--- src/rtl/tx_bank_arbiter.sv ---
// Ping-pong TX buffer controller: allocates two banks to the packet writer, records
// committed packet lengths and presents finished packets to the reader in commit order.
module tx_bank_arbiter #(
  parameter int unsigned ADDR_NBIT = 8,
  parameter int unsigned DATA_NBIT = 16
) (
  input  logic                 clk,
  input  logic                 rst_n,
  output logic                 wr_rdy,
  input  logic                 wr_vd,
  input  logic [DATA_NBIT-1:0] wr_data,
  input  logic                 wr_eop,
  output logic                 ram_wren,
  output logic [ADDR_NBIT:0]   ram_wraddr,
  output logic [DATA_NBIT-1:0] ram_wrdata,
  output logic                 rd_pkt_vd,
  output logic [ADDR_NBIT:0]   rd_pkt_len,
  output logic                 rd_bank,
  input  logic                 rd_done,
  output logic [1:0]           tx_pend,
  output logic                 err_ovf,
  output logic                 err_drop
);

  typedef enum logic [1:0] {BkFree, BkFilling, BkFull} bank_st_e;

  bank_st_e               bank_q [2];
  logic [ADDR_NBIT:0]     len_q  [2];
  logic                   wr_ptr;
  logic                   rd_ptr;
  logic [ADDR_NBIT-1:0]   wcnt;
  logic                   accept;
  logic                   last;
  logic                   done;

  assign wr_rdy  = (bank_q[wr_ptr] != BkFull);
  assign accept  = wr_vd & wr_rdy;
  // A word landing in the last slot closes the packet whether or not it carries eop.
  assign last    = accept & (wr_eop | (&wcnt));
  assign done    = rd_done & rd_pkt_vd;
  assign tx_pend = {1'b0, bank_q[0] == BkFull} + {1'b0, bank_q[1] == BkFull};

  always_ff @(posedge clk or negedge rst_n) begin
    if (!rst_n) begin
      bank_q[0]  <= BkFree;
      bank_q[1]  <= BkFree;
      len_q[0]   <= '0;
      len_q[1]   <= '0;
      wr_ptr     <= 1'b0;
      rd_ptr     <= 1'b0;
      wcnt       <= '0;
      ram_wren   <= 1'b0;
      ram_wraddr <= '0;
      ram_wrdata <= '0;
      rd_pkt_vd  <= 1'b0;
      rd_pkt_len <= '0;
      rd_bank    <= 1'b0;
      err_ovf    <= 1'b0;
      err_drop   <= 1'b0;
    end else begin
      ram_wren <= accept;
      err_drop <= wr_vd & ~wr_rdy;
      err_ovf  <= accept & ~wr_eop & (&wcnt);
      if (accept) begin
        ram_wraddr <= {wr_ptr, wcnt};
        ram_wrdata <= wr_data;
        if (last) begin
          bank_q[wr_ptr] <= BkFull;
          len_q[wr_ptr]  <= {1'b0, wcnt} + 1'b1;
          wr_ptr         <= ~wr_ptr;
          wcnt           <= '0;
        end else begin
          bank_q[wr_ptr] <= BkFilling;
          wcnt           <= wcnt + 1'b1;
        end
      end
      // The writer only touches a non-full bank and the reader only a full one, so the
      // two bank updates below never collide.
      if (done) begin
        bank_q[rd_ptr] <= BkFree;
        rd_ptr         <= ~rd_ptr;
        rd_pkt_vd      <= 1'b0;
      end else if (!rd_pkt_vd && bank_q[rd_ptr] == BkFull) begin
        // Registered one edge after commit so the last word is already in RAM.
        rd_pkt_vd  <= 1'b1;
        rd_bank    <= rd_ptr;
        rd_pkt_len <= len_q[rd_ptr];
      end
    end
  end

endmodule

--- config.mk ---
export PLATFORM = ihp-sg13g2
export DESIGN_NAME = tx_bank_arbiter
export DESIGN_NICKNAME = d
export VERILOG_FILES = /design/src/rtl/tx_bank_arbiter.sv
export SDC_FILE = /design/constraint.sdc
export NUM_CORES = 1
export LEC_CHECK = 0
export BUFFER_PORTS_ARGS = -buffer_cell sg13g2_buf_2
export CORE_UTILIZATION = 40
export DETAILED_ROUTE_END_ITERATION = 8
export PLACE_DENSITY = 0.62
export RECOVER_POWER = 50
export SYNTH_ARGS = -nofsm -noshare
export SYNTH_HDL_FRONTEND = slang
export SYNTH_SLANG_ARGS = --single-unit
--- constraint.sdc ---
create_clock -name clk -period 1.15 [get_ports clk]
set_input_delay 0.1725 -clock clk [delete_from_list [all_inputs] [get_ports clk]]
set_output_delay 0.1725 -clock clk [all_outputs]
set_load 0.005 [all_outputs]
--- ihp-sg13g2_excerpts/config.mk ---
# From ihp-sg13g2/config.mk (excerpt)
# A value set with ?= is a default, which the design's own settings replace.
export DONT_USE_CELLS += \
sg13g2_lgcp_1 \
sg13g2_sighold \
sg13g2_slgcp_1 \
sg13g2_dfrbp_2
export IO_PLACER_V ?= Metal2
export IO_PLACER_H ?= Metal3
export MIN_ROUTING_LAYER    ?= Metal2
export MAX_ROUTING_LAYER    ?= Metal5
--- ihp-sg13g2_excerpts/tech.lef ---
# From ihp-sg13g2/lef/sg13g2_tech.lef (excerpt)
LAYER Metal1
  TYPE ROUTING ;
  DIRECTION HORIZONTAL ;
  PITCH 0.42 ;
  WIDTH 0.16 ;
END Metal1
LAYER Metal2
  TYPE ROUTING ;
  DIRECTION VERTICAL ;
  PITCH 0.48 ;
  WIDTH 0.20 ;
END Metal2
LAYER Metal3
  TYPE ROUTING ;
  DIRECTION HORIZONTAL ;
  PITCH 0.42 ;
  WIDTH 0.20 ;
END Metal3
LAYER Metal4
  TYPE ROUTING ;
  DIRECTION VERTICAL ;
  PITCH 0.48 ;
  WIDTH 0.20 ;
END Metal4
LAYER Metal5
  TYPE ROUTING ;
  DIRECTION HORIZONTAL ;
  PITCH 0.42 ;
  WIDTH 0.20 ;
END Metal5
# From ihp-sg13g2/lef/sg13g2_stdcell.lef (excerpt)
SITE CoreSite
  CLASS CORE ;
  SIZE 0.48 BY 3.78 ;
END CoreSite
--- ihp-sg13g2_excerpts/setRC.tcl ---
# From ihp-sg13g2/setRC.tcl (excerpt)
# kohm/um and pF/um, for estimates until the routed wires are extracted.
set_layer_rc -layer Metal2 -resistance 2.53519E-03 -capacitance 1.69121E-04
set_layer_rc -layer Metal3 -resistance 1.54329E-03 -capacitance 1.82832E-04
set_layer_rc -layer Metal4 -resistance 6.31424E-04 -capacitance 1.66454E-04
set_layer_rc -layer Metal5 -resistance 6.84051E-04 -capacitance 8.57431E-05
set_wire_rc -signal -resistance 2.07259E-03 -capacitance 1.73072E-04
set_wire_rc -clock -resistance 2.48603E-03 -capacitance 1.44812E-04
--- ihp-sg13g2_excerpts/cells.lib ---
/* Excerpt of the cell library that the flow read, with its values unchanged. Cells: for some kinds
   of gate, the type with the most instances after synthesis (run 1). It also covers part of the
   worst setup path after synthesis (run 1). Delay tables are given for some arcs of that path, cut
   to the rows and columns near its slews and loads. Everything else is left out. */
/* ihp-sg13g2/lib/sg13g2_stdcell_typ_1p20V_25C.lib */
library (sg13g2_stdcell_typ_1p20V_25C) {
  delay_model : table_lookup;
  capacitive_load_unit (1,pf);
  leakage_power_unit : "1pW";
  time_unit : "1ns";
  voltage_unit : "1V";
  input_threshold_pct_fall : 50;
  input_threshold_pct_rise : 50;
  nom_temperature : 25;
  nom_voltage : 1.2;
  output_threshold_pct_fall : 50;
  output_threshold_pct_rise : 50;
  slew_lower_threshold_pct_fall : 20;
  slew_lower_threshold_pct_rise : 20;
  slew_upper_threshold_pct_fall : 80;
  slew_upper_threshold_pct_rise : 80;
  operating_conditions (sg13g2_stdcell_typ_1p20V_25C) {
    process : 1;
    temperature : 25;
    voltage : 1.2;
  }
  lu_table_template (TIMING_DELAY_7x7ds1) {
    variable_1 : input_net_transition;
    variable_2 : total_output_net_capacitance;
  }
  cell (sg13g2_a21oi_2) {
    area : 14.5152;
    pin (Y) {
      direction : "output";
      function : "!((A1*A2)+B1)";
      timing () {
        related_pin : "A1";
        timing_sense : negative_unate;
        timing_type : combinational;
        cell_fall (TIMING_DELAY_7x7ds1) {
          index_1 ("0.0186, 0.0966, 0.174");
          index_2 ("0.001, 0.0468, 0.078");
          values ( \
            "0.0360945, 0.133629, 0.197825", \
            "0.0637239, 0.17566, 0.240317", \
            "0.0806653, 0.212489, 0.280869" \
          );
        }
      }
    }
    pin (A1) {
      direction : "input";
      capacitance : 0.00581304;
    }
    pin (A2) {
      direction : "input";
      capacitance : 0.00608028;
    }
    pin (B1) {
      direction : "input";
      capacitance : 0.00564011;
    }
  }
  cell (sg13g2_and4_1) {
    area : 14.5152;
    pin (X) {
      direction : "output";
      function : "(A*B*C*D)";
      timing () {
        related_pin : "D";
        timing_sense : positive_unate;
        timing_type : combinational;
        cell_rise (TIMING_DELAY_7x7ds1) {
          index_1 ("0.0186, 0.0966");
          index_2 ("0.001, 0.0234");
          values ( \
            "0.139669, 0.222515", \
            "0.167619, 0.250848" \
          );
        }
      }
    }
    pin (A) {
      direction : "input";
      capacitance : 0.00236977;
    }
    pin (B) {
      direction : "input";
      capacitance : 0.00249579;
    }
    pin (C) {
      direction : "input";
      capacitance : 0.00249119;
    }
    pin (D) {
      direction : "input";
      capacitance : 0.00249915;
    }
  }
  cell (sg13g2_buf_4) {
    area : 14.5152;
    pin (X) {
      direction : "output";
      function : "A";
      timing () {
        related_pin : "A";
        timing_sense : positive_unate;
        timing_type : combinational;
        cell_fall (TIMING_DELAY_7x7ds1) {
          index_1 ("0.0186, 0.0966");
          index_2 ("0.001, 0.0936");
          values ( \
            "0.0624446, 0.126646", \
            "0.0998451, 0.165055" \
          );
        }
      }
    }
    pin (A) {
      direction : "input";
      capacitance : 0.00370215;
    }
  }
  cell (sg13g2_dfrbpq_1) {
    area : 48.9888;
    cell_leakage_power : 510.516;
    pin (Q) {
      direction : "output";
      function : "IQ";
      timing () {
        related_pin : "CLK";
        timing_sense : non_unate;
        timing_type : rising_edge;
        cell_rise (TIMING_DELAY_7x7ds1) {
          index_1 ("0.0186, 0.0966");
          index_2 ("0.001, 0.0234, 0.039");
          values ( \
            "0.156312, 0.221556, 0.264872", \
            "0.193883, 0.259702, 0.303134" \
          );
        }
      }
    }
    pin (CLK) {
      direction : "input";
      capacitance : 0.00276968;
    }
    pin (D) {
      direction : "input";
      capacitance : 0.00141962;
    }
    pin (RESET_B) {
      direction : "input";
      capacitance : 0.00508666;
    }
    ff (IQ,IQN) {
      clear : "RESET_B'";
      clocked_on : "CLK";
      next_state : "D";
    }
  }
  cell (sg13g2_mux2_1) {
    area : 18.144;
    cell_leakage_power : 246.339;
    pin (X) {
      direction : "output";
      function : "(!S*A0)+(S*A1)";
    }
    pin (A0) {
      direction : "input";
      capacitance : 0.00278055;
    }
    pin (A1) {
      direction : "input";
      capacitance : 0.00288461;
    }
    pin (S) {
      direction : "input";
      capacitance : 0.00505031;
    }
  }
  cell (sg13g2_nand3_1) {
    area : 9.072;
    cell_leakage_power : 87.1848;
    pin (Y) {
      direction : "output";
      function : "!(A*B*C)";
    }
    pin (A) {
      direction : "input";
      capacitance : 0.00287977;
    }
    pin (B) {
      direction : "input";
      capacitance : 0.00300949;
    }
    pin (C) {
      direction : "input";
      capacitance : 0.00297917;
    }
  }
  cell (sg13g2_nor2_1) {
    area : 7.2576;
    cell_leakage_power : 82.9235;
    pin (Y) {
      direction : "output";
      function : "!(A+B)";
    }
    pin (A) {
      direction : "input";
      capacitance : 0.00304068;
    }
    pin (B) {
      direction : "input";
      capacitance : 0.00291906;
    }
  }
  cell (sg13g2_o21ai_1) {
    area : 9.072;
    cell_leakage_power : 126.64;
    pin (Y) {
      direction : "output";
      function : "!((A1+A2)*B1)";
    }
    pin (A1) {
      direction : "input";
      capacitance : 0.00337155;
    }
    pin (A2) {
      direction : "input";
      capacitance : 0.0033406;
    }
    pin (B1) {
      direction : "input";
      capacitance : 0.00320963;
    }
  }
  cell (sg13g2_or2_1) {
    area : 9.072;
    pin (X) {
      direction : "output";
      function : "(A+B)";
      timing () {
        related_pin : "B";
        timing_sense : positive_unate;
        timing_type : combinational;
        cell_fall (TIMING_DELAY_7x7ds1) {
          index_1 ("0.0186, 0.0966, 0.174");
          index_2 ("0.001, 0.0234, 0.039");
          values ( \
            "0.0860163, 0.150795, 0.186651", \
            "0.117977, 0.183621, 0.219802", \
            "0.140645, 0.207804, 0.244218" \
          );
        }
      }
    }
    pin (A) {
      direction : "input";
      capacitance : 0.00246875;
    }
    pin (B) {
      direction : "input";
      capacitance : 0.00229712;
    }
  }
}
* Word level (Yosys, flattened, before mapping)
Index checks and enable logic that the tools add are counted.
** Cells by class
- Equal/unequal tests :: 4
- Bitwise operators :: 22
- Mux-type cells :: 22
- Reductions and logical operators :: 8
- $lt $le $gt $ge :: 4
- Add/sub/neg operators :: 3
** Operators by type and width (count)
- $mux 9 :: 4
- $bwmux 18 :: 1
- $mux 2 :: 8
- $mux 4 :: 3
- $add 8x1->9 const B :: 1
- $demux 9 s1 :: 1
- $add 8x1->8 const B :: 1
- $mux 8 :: 1
- $reduce_and 8->1 :: 1
- $and 1x1->1 :: 6
- $eq 2x2->1 const B :: 3
- $not 1->1 :: 5
- $and 2x2->2 :: 2
- $and 4x4->4 :: 1
- $demux 2 s1 :: 2
- $ge 2x2->1 const B :: 2
- $lt 2x1->1 const B :: 2
- $not 1->2 :: 2
- $not 2->2 :: 2
- $not 4->4 :: 1
- $or 2x2->2 :: 2
- $reduce_and 2->1 :: 2
- $logic_and 1x1->1 :: 3
- $add 1x1->2 :: 1
- other kinds (5) :: 6
** Storage, ports and cells
- Output and inout bits :: 42
- Logic and storage cells :: 78
- Bits of input ports :: 21
- Bits in registers :: 71

* Longest topological paths before layout
Gate-level depths: netlist (run 1).
- Depth after elaboration :: 11
- Depth in mapped cells :: 6
- Mapped depth without buffers :: 5

* Least setup slack after synthesis (run 1)
OpenSTA, ideal clock, no wires.
- Kind :: flip-flop to flip-flop
- Start point :: register wcnt[4]
- End point :: register len_q[10] (netlist name)
- Setup slack :: 191 ps
- Cell stages (with the launch flop) :: 7
- Data required time :: 1032 ps
- Library setup time :: 118 ps
- Arrival time :: 841 ps
- Clock period less this slack :: 959 ps
- Cells stage by stage :: dfrbpq_1 -> buf_8 -> and4_1 -> a21oi_2 -> or2_1 -> buf_4 -> mux2_1
** On the way
- Word-level cells in the longest chain between the ends :: 4
** RTL lines
- from (decl) :: line 31 : logic [ADDR_NBIT-1:0] wcnt;
- from (signal assigned) :: line 74 : wcnt <= wcnt + 1'b1;
- $reduce_and 8->1 :: line 39 : assign last = accept & (wr_eop | (&wcnt));
- $or 1x1->1 :: line 39
- $and 1x1->1 :: line 39
- $reduce_and 2->1 (no line)
- to (signal, indexed assignment) :: line 69 : len_q[wr_ptr] <= {1'b0, wcnt} + 1'b1;
- to (decl) :: line 28 : logic [ADDR_NBIT:0] len_q [2];
Every way passes these cells.
A chain may end at the register's enable or synchronous reset.

* Worst setup path after layout (run 1)
- Start point :: register bank_q[2] (netlist name)
- End point :: output port wr_rdy
** On the way
- Word-level cells in the longest chain between the ends :: 4
** RTL lines
- from (decl) :: line 27 : bank_st_e bank_q [2];
- from (signal, indexed assignment) :: line 68 : bank_q[wr_ptr] <= BkFull;
- from (signal, indexed assignment) :: line 73 : bank_q[wr_ptr] <= BkFilling;
- from (signal, indexed assignment) :: line 80 : bank_q[rd_ptr] <= BkFree;
- $mux 2 (not written as such) (3 in a row) :: line 36 : assign wr_rdy = (bank_q[wr_ptr] != BkFull);
- $ne 2x2->1 :: line 36
- to (decl) :: line 9 : output logic wr_rdy,
Every way passes these cells. The select of a mux whose other input is x is not followed.

* The excerpt's cells in the synthesized netlist (run 1)
** Cells by type
- dfrbpq_1 :: count 71, total area 3478.2 µm²
- mux2_1 :: count 57, total area 1034.2 µm²
- o21ai_1 :: count 25, total area 226.8 µm²
- nand3_1 :: count 11, total area 99.8 µm²
- nor2_1 :: count 10, total area 72.6 µm²
- and4_1 :: count 2, total area 29.0 µm²
- buf_4 :: count 2, total area 29.0 µm²
- a21oi_2 :: count 1, total area 14.5 µm²
- or2_1 :: count 1, total area 9.1 µm²
- other types (20) :: count 75, total area 780.2 µm²
- total :: count 255, total area 5773.4 µm²

* Cell delays on the worst setup path before layout (run 1)
OpenSTA, ideal clock, no wires.
** Start of the path
- Kind :: flip-flop to flip-flop
- Launch clock arrival :: 0.0000 ns
** Arc by arc
- dfrbpq_1 :: timing arc CLK->Q, edge in and out rise->rise, slew at the input 0.0000 ns, fanout 1, output load 0.0087 pF, arc delay 0.1698 ns
- buf_8 :: timing arc A->X, edge in and out rise->rise, slew at the input 0.0467 ns, fanout 9, output load 0.0290 pF, arc delay 0.0805 ns
- and4_1 :: timing arc D->X, edge in and out rise->rise, slew at the input 0.0291 ns, fanout 2, output load 0.0087 pF, arc delay 0.1719 ns
- a21oi_2 :: timing arc A1->Y, edge in and out rise->fall, slew at the input 0.0608 ns, fanout 6, output load 0.0156 pF, arc delay 0.0847 ns
- or2_1 :: timing arc B->X, edge in and out fall->fall, slew at the input 0.0700 ns, fanout 1, output load 0.0036 pF, arc delay 0.1145 ns
- buf_4 :: timing arc A->X, edge in and out fall->fall, slew at the input 0.0305 ns, fanout 8, output load 0.0363 pF, arc delay 0.0927 ns
- mux2_1 :: timing arc S->X, edge in and out fall->rise, slew at the input 0.0424 ns, fanout 1, output load 0.0014 pF, arc delay 0.1270 ns
** End of the path
- Arrival time :: 0.8411 ns
- Data required time :: 1.0322 ns
- Setup slack :: 0.1911 ns

==> results of run 1 <==
-- cell families after synthesis --
family,count (synthesis),share of synthesized area
compound gates,35,0.05845
xor+xnor,8,0.02011
buf+inv,24,0.04211
flops,71,0.6025
mux,57,0.1791
simple gates,60,0.09774
-- final timing paths --
check / start / end / slack, ps / cells past startpoint
min in group asynchronous: rst_n / ram_wraddr[3]$_DFFE_PN0P_ / 160 / 1
worst max-delay path: bank_q[2]$_DFF_PN0_ / wr_rdy / -9 / 5
worst min-delay path: wr_data[8] / ram_wrdata[8]$_DFFE_PN0P_ / 30 / 2
worst max register to register: wcnt[2]$_DFFE_PN0P_ / len_q[7]$_DFFE_PN0P_ / 30 / 4
max in group asynchronous: rst_n / len_q[16]$_DFFE_PN0P_ / 490 / 3
worst min register to register: len_q[17]$_DFFE_PN0P_ / len_q[17]$_DFFE_PN0P_ / 300 / 2
-- flip-flops by register name, indices dropped and copies added, names as in the netlist --
signal and count:
len_q 18, ram_wrdata 16, ram_wraddr 9, rd_pkt_len 9, wcnt 8, bank_q 4
err_drop 1, err_ovf 1, ram_wren 1, rd_bank 1, rd_pkt_vd 1, rd_ptr 1
wr_ptr 1
-- critical path, cell delays in order (launching register included) --
cell and delay [ps]:
dfrbpq_1 180, nand2b_2 110, o21ai_1 120, inv_1 90, buf_8 90, buf_8 70
-- through the flow --
stage | hold WS, ps | instance area [um2] | util | worst slack (ps)
global placement | 282.2 | 6565 | 0.4687 | 80.44
detailed placement | 286.7 | 6565 | 0.4687 | 71.75
CTS | 17.84 | 7096 | 0.5067 | -78.42
floorplan | 269.5 | 5773 | - | 191.1
global route | 1.059 | 7132 | 0.5093 | -82.92
finish | 32.45 | 7132 | 0.5093 | -9.191
-- cell type report --
cell class | instances | share of cell area
clock buffer | 17 | 0.05495
clock inverter | 9 | 0.006868
inverter | 10 | 0.007632
multi-input combinational | 160 | 0.2885
sequential | 71 | 0.4877
timing repair buffer | 120 | 0.1544
-- power groups by stage --
stage	Sequential (mW)	Clock [mW]	Combinational [mW]
after floorplan	4.78	0	1.47
after global placement	4.82	0	2.28
after detailed placement	4.83	0	2.30
after CTS	4.80	1.77	2.48
after global routing	4.87	1.89	2.69
final	4.79	1.73	2.46
-- synthesized netlist by cell type (4+ instances only) --
| master | n | area (um2) |
|---|---|---|
| a21o_1 | 4 | 50.80 |
| a21oi_1 | 5 | 45.36 |
| buf_1 | 4 | 29.03 |
| buf_2 | 4 | 36.29 |
| buf_8 | 4 | 94.35 |
| dfrbpq_1 | 71 | 3478 |
| inv_1 | 10 | 54.43 |
| mux2_1 | 57 | 1034 |
| nand2_1 | 8 | 58.06 |
| nand2b_1 | 5 | 45.36 |
| nand3_1 | 11 | 99.79 |
| nand4_1 | 5 | 54.43 |
| nor2_1 | 10 | 72.58 |
| nor3_1 | 4 | 36.29 |
| nor4_1 | 4 | 43.55 |
| o21ai_1 | 25 | 226.8 |
| xnor2_1 | 6 | 87.09 |
-- metal layers --
metal | routed length [um] | part of all wire
Metal4 | 148 | 0.015
Metal2 | 5376 | 0.53
Metal3 | 4553 | 0.45
Metal5 | 11 | 0.0011
-- what timing repair did --
action / 4_1_cts / 5_1_grt
setup buffers: 9 / 8
pin swaps: 1 / 2
resized for setup: 5 / 5
setup endpoints to repair: 2 / 49
endpoints found under the hold margin: 0 / 3
hold buffers: 0 / 3
==> run_results.csv, run 1 <==
group,metric,value,unit
cells_and_area,nFillCells,794,
grt,metal2_usage,0.1484,
pwr,power.total,8.987,mW
cells_and_area,drive_gt1_frac,0.2274,
route,wl_per_cell,26.07,um
floorplanning,die-area,0.02407,mm2
sta,drv_fanout,1,
pwr,p_sw,1.972,mW
pwr,p_clk_frac,0.193,
route,drt_pass1_iterations,4,
cts,clock_latency,330,ps
critical_path,crit_fanout,3,
logic_synthesis,avgSynthCellArea,22.64,um2
logic_synthesis,synth_top_flop_cell,"dfrbpq_1",
floorplanning,die_h,155.1,um
cts,cts_made_buffers,17,
grt,gr-total-overflow,0,
sta,rsz0062_at_grt,"yes",
route,vias_per_cell,5.871,
sta,max_freq,0.8627,GHz
cells_and_area,fin_cells,387,
cells_and_area,multi_input_area,0.002058,mm2
route,ant_nets,0,
sta,hold_viol,0,
pwr,switching_share,0.2195,
floorplanning,ios,63,
cts,clkTransAtPathRegs,30,ps
cts,cts.sinks,71,
critical_path,crit_type,"flip-flop to primary output",
critical_path,required,980,ps
grt,grt_first_pass_wirelength,15790,um
cells_and_area,final_common_cell,"dfrbpq_1",
placement,portBuffers,62,
min_path,hold_class,"input port to flip-flop",
pwr,seq_power_share,0.533,
placement,dp_hpwl,7579,um
run_status,violations,"max-fanout violations, negative setup slack",
logic_synthesis,syn_inst,255,
sta,setup_tns,-9.191,ps
pwr,p_int,7.014,mW
route,drc,0,
sta,setup_viol,1,
logic_synthesis,synth_cell_types,29,
floorplanning,tapCellCount,0,
cells_and_area,nets,401,
route,drtIter0Drc,132,
flow_run,maxCapViolCount,0,
critical_path,critPathCaptureType,"primary output",
pwr,power_density,1260,mW/mm2
pwr,power.leakage,476.9,nW
cts,cts_buffer_depth,2,
grt,grtUsagemetal4,0,
grt,grt_usage,0.05931,
floorplanning,core_area,0.01401,mm2
cells_and_area,diodes,0,
cells_and_area,seq_area,0.003478,mm2
sta,finalCritPeriodShare,1.008,
cts,cts.htree.levels,4,
sta,relSlewSlack,0.8982,
floorplanning,start_util,0.4122,
placement,dp_cells,347,
run_status,outcome,"complete, but fails checks",
sta,fin_crit,1159,ps
logic_synthesis,yosysSeqAreaShare,0.6025,
sta,tightestPinTransition,255.2,ps
cts,cts_tree,"done",
grt,use_metal3,0.09483,
floorplanning,rows,31,
cells_and_area,syn_to_final_growth,23.54,%
logic_synthesis,yosysWarnings,1,
cts,root_buffer,"buf_4",
grt,busiest_layer,"Metal2",
logic_synthesis,synth_nets,276,
pwr,ir_drop,14.66,mV
logic_synthesis,ys_ff_latch,71,
pwr,p_comb_frac,0.274,
logic_synthesis,netlist_area,0.005773,mm2
sta,finalClockSkew,2.625,ps
route,vias,2272,
cells_and_area,final_cell_mix,"71 x dfrbpq_1, 58 x buf_2, 57 x mux2_1",
placement,place_congestion,0.4933,
grt,grt_max_degree,17,
grt,antenna_found_initial,0,
grt,grt_pass1_vias,2480,
floorplanning,die_width,155.1,um
critical_path,cp_data_arrival_time,990,ps
sta,setup_slack,-9.191,ps
critical_path,startpoint_type,"flip-flop",
route,drt_wl_total,10090,um
sta,drv_slew,0,
No activity file was read; power rests on OpenSTA's default activity.
==> run 2: changes to the inputs <==
--- a/config.mk
+++ b/config.mk
@@ -6,10 +6,11 @@
 export NUM_CORES = 1
 export LEC_CHECK = 0
 export BUFFER_PORTS_ARGS = -buffer_cell sg13g2_buf_2
-export CORE_UTILIZATION = 40
+export CORE_UTILIZATION = 29
 export DETAILED_ROUTE_END_ITERATION = 8
-export PLACE_DENSITY = 0.62
+export PLACE_DENSITY = 0.48
 export RECOVER_POWER = 50
+export SKIP_CTS_REPAIR_TIMING = 1
 export SYNTH_ARGS = -nofsm -noshare
 export SYNTH_HDL_FRONTEND = slang
 export SYNTH_SLANG_ARGS = --single-unit
==> run_results.csv, run 2 (synthesis gave the netlist of run 1 again) <==
group,metric,value,unit
sta,finalCritPeriodShare,0.9416,
critical_path,crit_type,"flip-flop to primary output",
critical_path,slowest_stage,"dfrbpq_1",
cts,cts_buffer_depth,2,
placement,dp_hpwl,8185,um
floorplanning,tapCellCount,0,
sta,whs,72.22,ps
floorplanning,ios,63,
cts,cts.sinks,71,
pwr,power_density,1374,mW/mm2
cts,cts_made_buffers,17,
route,wl_per_cell,28.33,um
cells_and_area,drive_gt1_frac,0.2527,
route,drt_wl_total,10540,um
route,drtIter0Drc,137,
critical_path,cp_data_arrival_time,910,ps
sta,drv_fanout,1,
grt,grt_pass1_vias,2492,
critical_path,path_cells,"nand2b_2 -> o21ai_1 -> inv_2 -> buf_8",
cells_and_area,fin_cells,372,
cells_and_area,top_regs,"len_q (18), ram_wrdata (16)",
cts,root_buffer,"buf_8",
sta,fin_crit,1083,ps
placement,place_congestion,0.4957,
cells_and_area,largest_reg_flops,18,
flow_run,maxCapViolCount,0,
pwr,ir_drop,8.018,mV
sta,drv_slew,0,
critical_path,startpoint_type,"flip-flop",
grt,grt_usage,0.04912,
floorplanning,start_util,0.3017,
critical_path,slowest_delay,170,ps
cells_and_area,diodes,0,
cells_and_area,final_cell_mix,"71 x dfrbpq_1, 65 x buf_2, 57 x mux2_1",
critical_path,crit_fanout,4,
min_path,hold_class,"input port to flip-flop",
sta,setup_viol,0,
run_status,violations,"max-fanout violations",
floorplanning,rows,36,
sta,relSlewSlack,0.9002,
sta,max_freq,0.9235,GHz
cells_and_area,syn_to_final_growth,26.78,%
critical_path,critPathCaptureType,"primary output",
sta,hold_viol,0,
pwr,power.leakage,786.9,nW
cts,cts_tree,"done",
cells_and_area,nets,386,
run_status,outcome,"complete, but fails checks",
cts,cts.htree.levels,4,
cts,clock_latency,290,ps
floorplanning,die_width,176.1,um
sta,finalClockSkew,5.814,ps
sta,rsz0062_at_grt,"yes",
cells_and_area,largest-register,"len_q",
grt,gr-total-overflow,0,
critical_path,required,980,ps
floorplanning,die-area,0.03101,mm2
route,drc,0,
floorplanning,die_h,176.1,um
route,ant_nets,0,
placement,dp_cells,345,
grt,grt_max_degree,17,
grt,grt_first_pass_wirelength,16630,um
route,vias_per_cell,5.922,
placement,portBuffers,62,
cells_and_area,final_common_cell,"dfrbpq_1",
route,vias,2203,
cts,clkTransAtPathRegs,30,ps
floorplanning,core_area,0.01914,mm2
route,drt_pass1_iterations,4,
sta,tightestPinTransition,250.2,ps
grt,antenna_found_initial,0,
-- run 2: cell types whose count changed in the layout (fill, tap and decap cells not counted), moves of 3 or more --
| cell | delta |
|---|---|
| buf_1 | -17 |
| buf_16 | +16 |
| buf_2 | +7 |
| buf_8 | -19 |
| dlygate4sd3_1 | -3 |
-- run 2: cell type report --
class                      instances  area [um2]
multi-input combinational        160        2059
sequential                        71        3478
inverter                          10       56.25
clock buffer                      17       749.3
timing repair buffer             105       927.2
fill                            1199       11820
clock inverter                     9       48.99
-- run 2: worst max-delay path, delay by kind of cell, from the launching register on --
| family | cells | cell delay [ps] |
|---|---|---|
| buf+inv | 2 | 170 |
| flops | 1 | 170 |
| simple gates | 1 | 120 |
| compound gates | 1 | 150 |
-- run 2: metal layers --
layer   part of all wire  up-vias  routed length [um]  track usage
Metal5                 0        -                   0            0
Metal4            0.0067        0                  71            0
Metal1                 -     1185                   -            -
Metal2              0.54     1002                5649       0.1195
Metal3              0.46       16                4817      0.08097
-- run 2: per-stage QoR --
stage | setup TNS [ps] | instance area [um2] | power [mW] | setup slack, ps | util
2_1_floorplan | 0 | 5773 | 6.253 | 191.1 | -
3_3_place_gp | 0 | 6506 | 7.090 | 63.63 | 0.3400
3_5_place_dp | 0 | 6506 | 7.113 | 36.75 | 0.3400
4_1_cts | 0 | 7305 | 10.13 | 6.484 | 0.3817
5_1_grt | -20.37 | 7319 | 10.57 | -14.29 | 0.3824
6_report | 0 | 7319 | 10.06 | 67.14 | 0.3824
-- run 2: path summary, 6_finish.rpt --
check	start	end	depth (start not counted)	slack (ps)
worst min-delay path	wr_data[7]	ram_wrdata[7]$_DFFE_PN0P_	2	70
worst min register to register	len_q[17]$_DFFE_PN0P_	len_q[17]$_DFFE_PN0P_	2	290
worst max-delay path	bank_q[2]$_DFF_PN0_	wr_rdy	4	70
max in group asynchronous	rst_n	rd_bank$_DFFE_PN0P_	3	470
worst max register to register	bank_q[2]$_DFF_PN0_	wcnt[7]$_DFFE_PN0P_	6	90
min in group asynchronous	rst_n	err_ovf$_DFF_PN0_	1	150
-- run 2: where the power goes --
part           switching, mW  internal [mW]
clock network          0.874           2.10
logic                  0.958           1.32
registers              0.306           4.50
total                   2.14           7.92
==> run 3: changes to the inputs <==
--- a/config.mk
+++ b/config.mk
@@ -6,9 +6,12 @@
 export NUM_CORES = 1
 export LEC_CHECK = 0
 export BUFFER_PORTS_ARGS = -buffer_cell sg13g2_buf_2
+export CELL_PAD_IN_SITES_DETAIL_PLACEMENT = 1
+export CELL_PAD_IN_SITES_GLOBAL_PLACEMENT = 2
+export CORE_ASPECT_RATIO = 1.2
 export CORE_UTILIZATION = 29
 export DETAILED_ROUTE_END_ITERATION = 8
-export PLACE_DENSITY = 0.48
+export PLACE_DENSITY = 0.62
 export RECOVER_POWER = 50
 export SKIP_CTS_REPAIR_TIMING = 1
 export SYNTH_ARGS = -nofsm -noshare
==> run_results.csv, run 3 (synthesis gave the netlist of run 1 again) <==
group,metric,value,unit
critical_path,reg2regPathDepth,10,
floorplanning,ios,63,
pwr,p_int,8.079,mW
route,drt_wl_total,11190,um
cts,cts_tree,"done",
flow_run,maxCapViolCount,0,
sta,tightestPinTransition,247.8,ps
cells_and_area,top_regs,"len_q (18), ram_wrdata (16)",
placement,place_congestion,0.5095,
sta,drv_fanout,1,
sta,finalClockSkew,3.573,ps
route,wl_per_cell,29.14,um
placement,dp_cells,347,
floorplanning,die-area,0.03105,mm2
critical_path,critPathCaptureType,"primary output",
route,drc,0,
pwr,p_clk_frac,0.288,
run_status,violations,"max-fanout violations, negative setup slack",
cts,cts.htree.levels,4,
placement,portBuffers,62,
grt,grt_usage,0.05126,
sta,drv_slew,0,
grt,gr-total-overflow,0,
floorplanning,tapCellCount,0,
placement,postPlaceCellArea,0.006514,mm2
pwr,p_comb_frac,0.243,
critical_path,crit_fanout,7,
grt,grt_max_degree,17,
min_path,min_path_cells,2,
floorplanning,die_width,163.8,um
pwr,seq_power_share,0.469,
critical_path,critPathMostFrequentCell,"buf_8",
cts,clock_latency,290,ps
cells_and_area,final_area,0.007452,mm2
min_path,hold_class,"input port to flip-flop",
cells_and_area,syn_to_final_growth,29.07,%
sta,hold_viol,0,
cts,root_buffer,"buf_8",
sta,relSlewSlack,0.9012,
critical_path,path_cells,"nand2b_2 -> o21ai_1 -> inv_1 -> buf_8 -> buf_8",
sta,rsz0062_at_grt,"yes",
cts,cts_made_buffers,17,
grt,grt_first_pass_wirelength,17240,um
route,drtIter0Drc,85,
cells_and_area,diodes,0,
sta,fin_crit,1178,ps
sta,setup_viol,1,
cells_and_area,final_cell_mix,"71 x dfrbpq_1, 63 x buf_2, 57 x mux2_1",
pwr,ir_drop,9.274,mV
pwr,power_density,1378,mW/mm2
floorplanning,die_h,189.6,um
cells_and_area,largest-register,"len_q",
critical_path,slowest_delay,170,ps
run_status,outcome,"complete, but fails checks",
critical_path,startpoint_type,"flip-flop",
cts,cts.sinks,71,
critical_path,slowest_stage,"dfrbpq_1",
pwr,p_sw,2.185,mW
floorplanning,start_util,0.2979,
critical_path,required,980,ps
cells_and_area,nFillCells,1301,
pwr,switching_share,0.2129,
cells_and_area,utilization,0.3846,
sta,setup_slack,-28.30,ps
route,ant_nets,0,
route,vias_per_cell,5.852,
sta,max_freq,0.8487,GHz
floorplanning,rows,40,
floorplanning,core_area,0.01938,mm2
critical_path,crit_type,"flip-flop to primary output",
pwr,power.leakage,768.8,nW
grt,grt_pass1_vias,2504,
sta,setup_tns,-28.30,ps
sta,finalCritPeriodShare,1.025,
placement,dp_hpwl,8662,um
cells_and_area,nets,398,
cts,clkTransAtPathRegs,30,ps
grt,antenna_found_initial,0,
route,drt_pass1_iterations,4,
cells_and_area,fin_cells,384,
critical_path,cp_data_arrival_time,1010,ps
cells_and_area,final_common_cell,"dfrbpq_1",
route,vias,2247,
cells_and_area,drive_gt1_frac,0.2448,
cts,cts_buffer_depth,2,
cells_and_area,largest_reg_flops,18,
run 3: per-layer routing:
metal / routed length (um) / up-vias / global-route usage
Metal4: 28 / 0 / 0
Metal3: 4675 / 8 / 0.07925
Metal2: 6486 / 1026 / 0.1306
Metal1: - / 1213 / -
Metal5: 0 / - / 0
run 3: worst max-delay path, delay by kind of cell (launching register included):
kind                   cells  cell delay (ps)
buffers and inverters      3              260
flip-flops                 1              170
AO/OA/AOI/OAI              1              140
AND/OR/NAND/NOR            1              130
run 3: path summary, 6_finish.rpt:
check                                             to  slack, ps             startpoint
max in group asynchronous         err_drop$_DFF_PN0_        410                  rst_n
max reg2reg                       err_drop$_DFF_PN0_         20    bank_q[2]$_DFF_PN0_
min                        ram_wrdata[0]$_DFFE_PN0P_         70             wr_data[0]
min reg2reg                    len_q[17]$_DFFE_PN0P_        300  len_q[17]$_DFFE_PN0P_
min in group asynchronous  ram_wraddr[7]$_DFFE_PN0P_        140                  rst_n
max                                           wr_rdy        -30    bank_q[2]$_DFF_PN0_
run 3: area by class of cell:
type	count	area (um2)	share of cell area
inverters	10	54.43	0.007305
repair buffers	117	1060	0.1422
clock inverters	9	48.99	0.006574
flip-flops and latches	71	3478	0.4668
multi-input cells	160	2061	0.2766
clock buffers	17	749.3	0.1006
run 3: power groups by stage:
stage	registers (mW)	logic (mW)	clock network [mW]
2_1_floorplan	4.78	1.47	0
3_3_place_gp	4.84	2.27	0
3_5_place_dp	4.85	2.28	0
4_1_cts	4.84	2.28	3.02
5_1_grt	4.90	2.73	3.14
6_report	4.81	2.50	2.96
run 3: metrics by stage:
stage	worst slack [ps]	hold WS [ps]	power (mW)
2_1_floorplan	191.1	269.5	6.253
3_5_place_dp	6.355	288.4	7.135
3_3_place_gp	8.316	284.8	7.104
6_report	-28.30	72.93	10.27
5_1_grt	-112.5	44.47	10.77
4_1_cts	-132.0	54.51	10.13
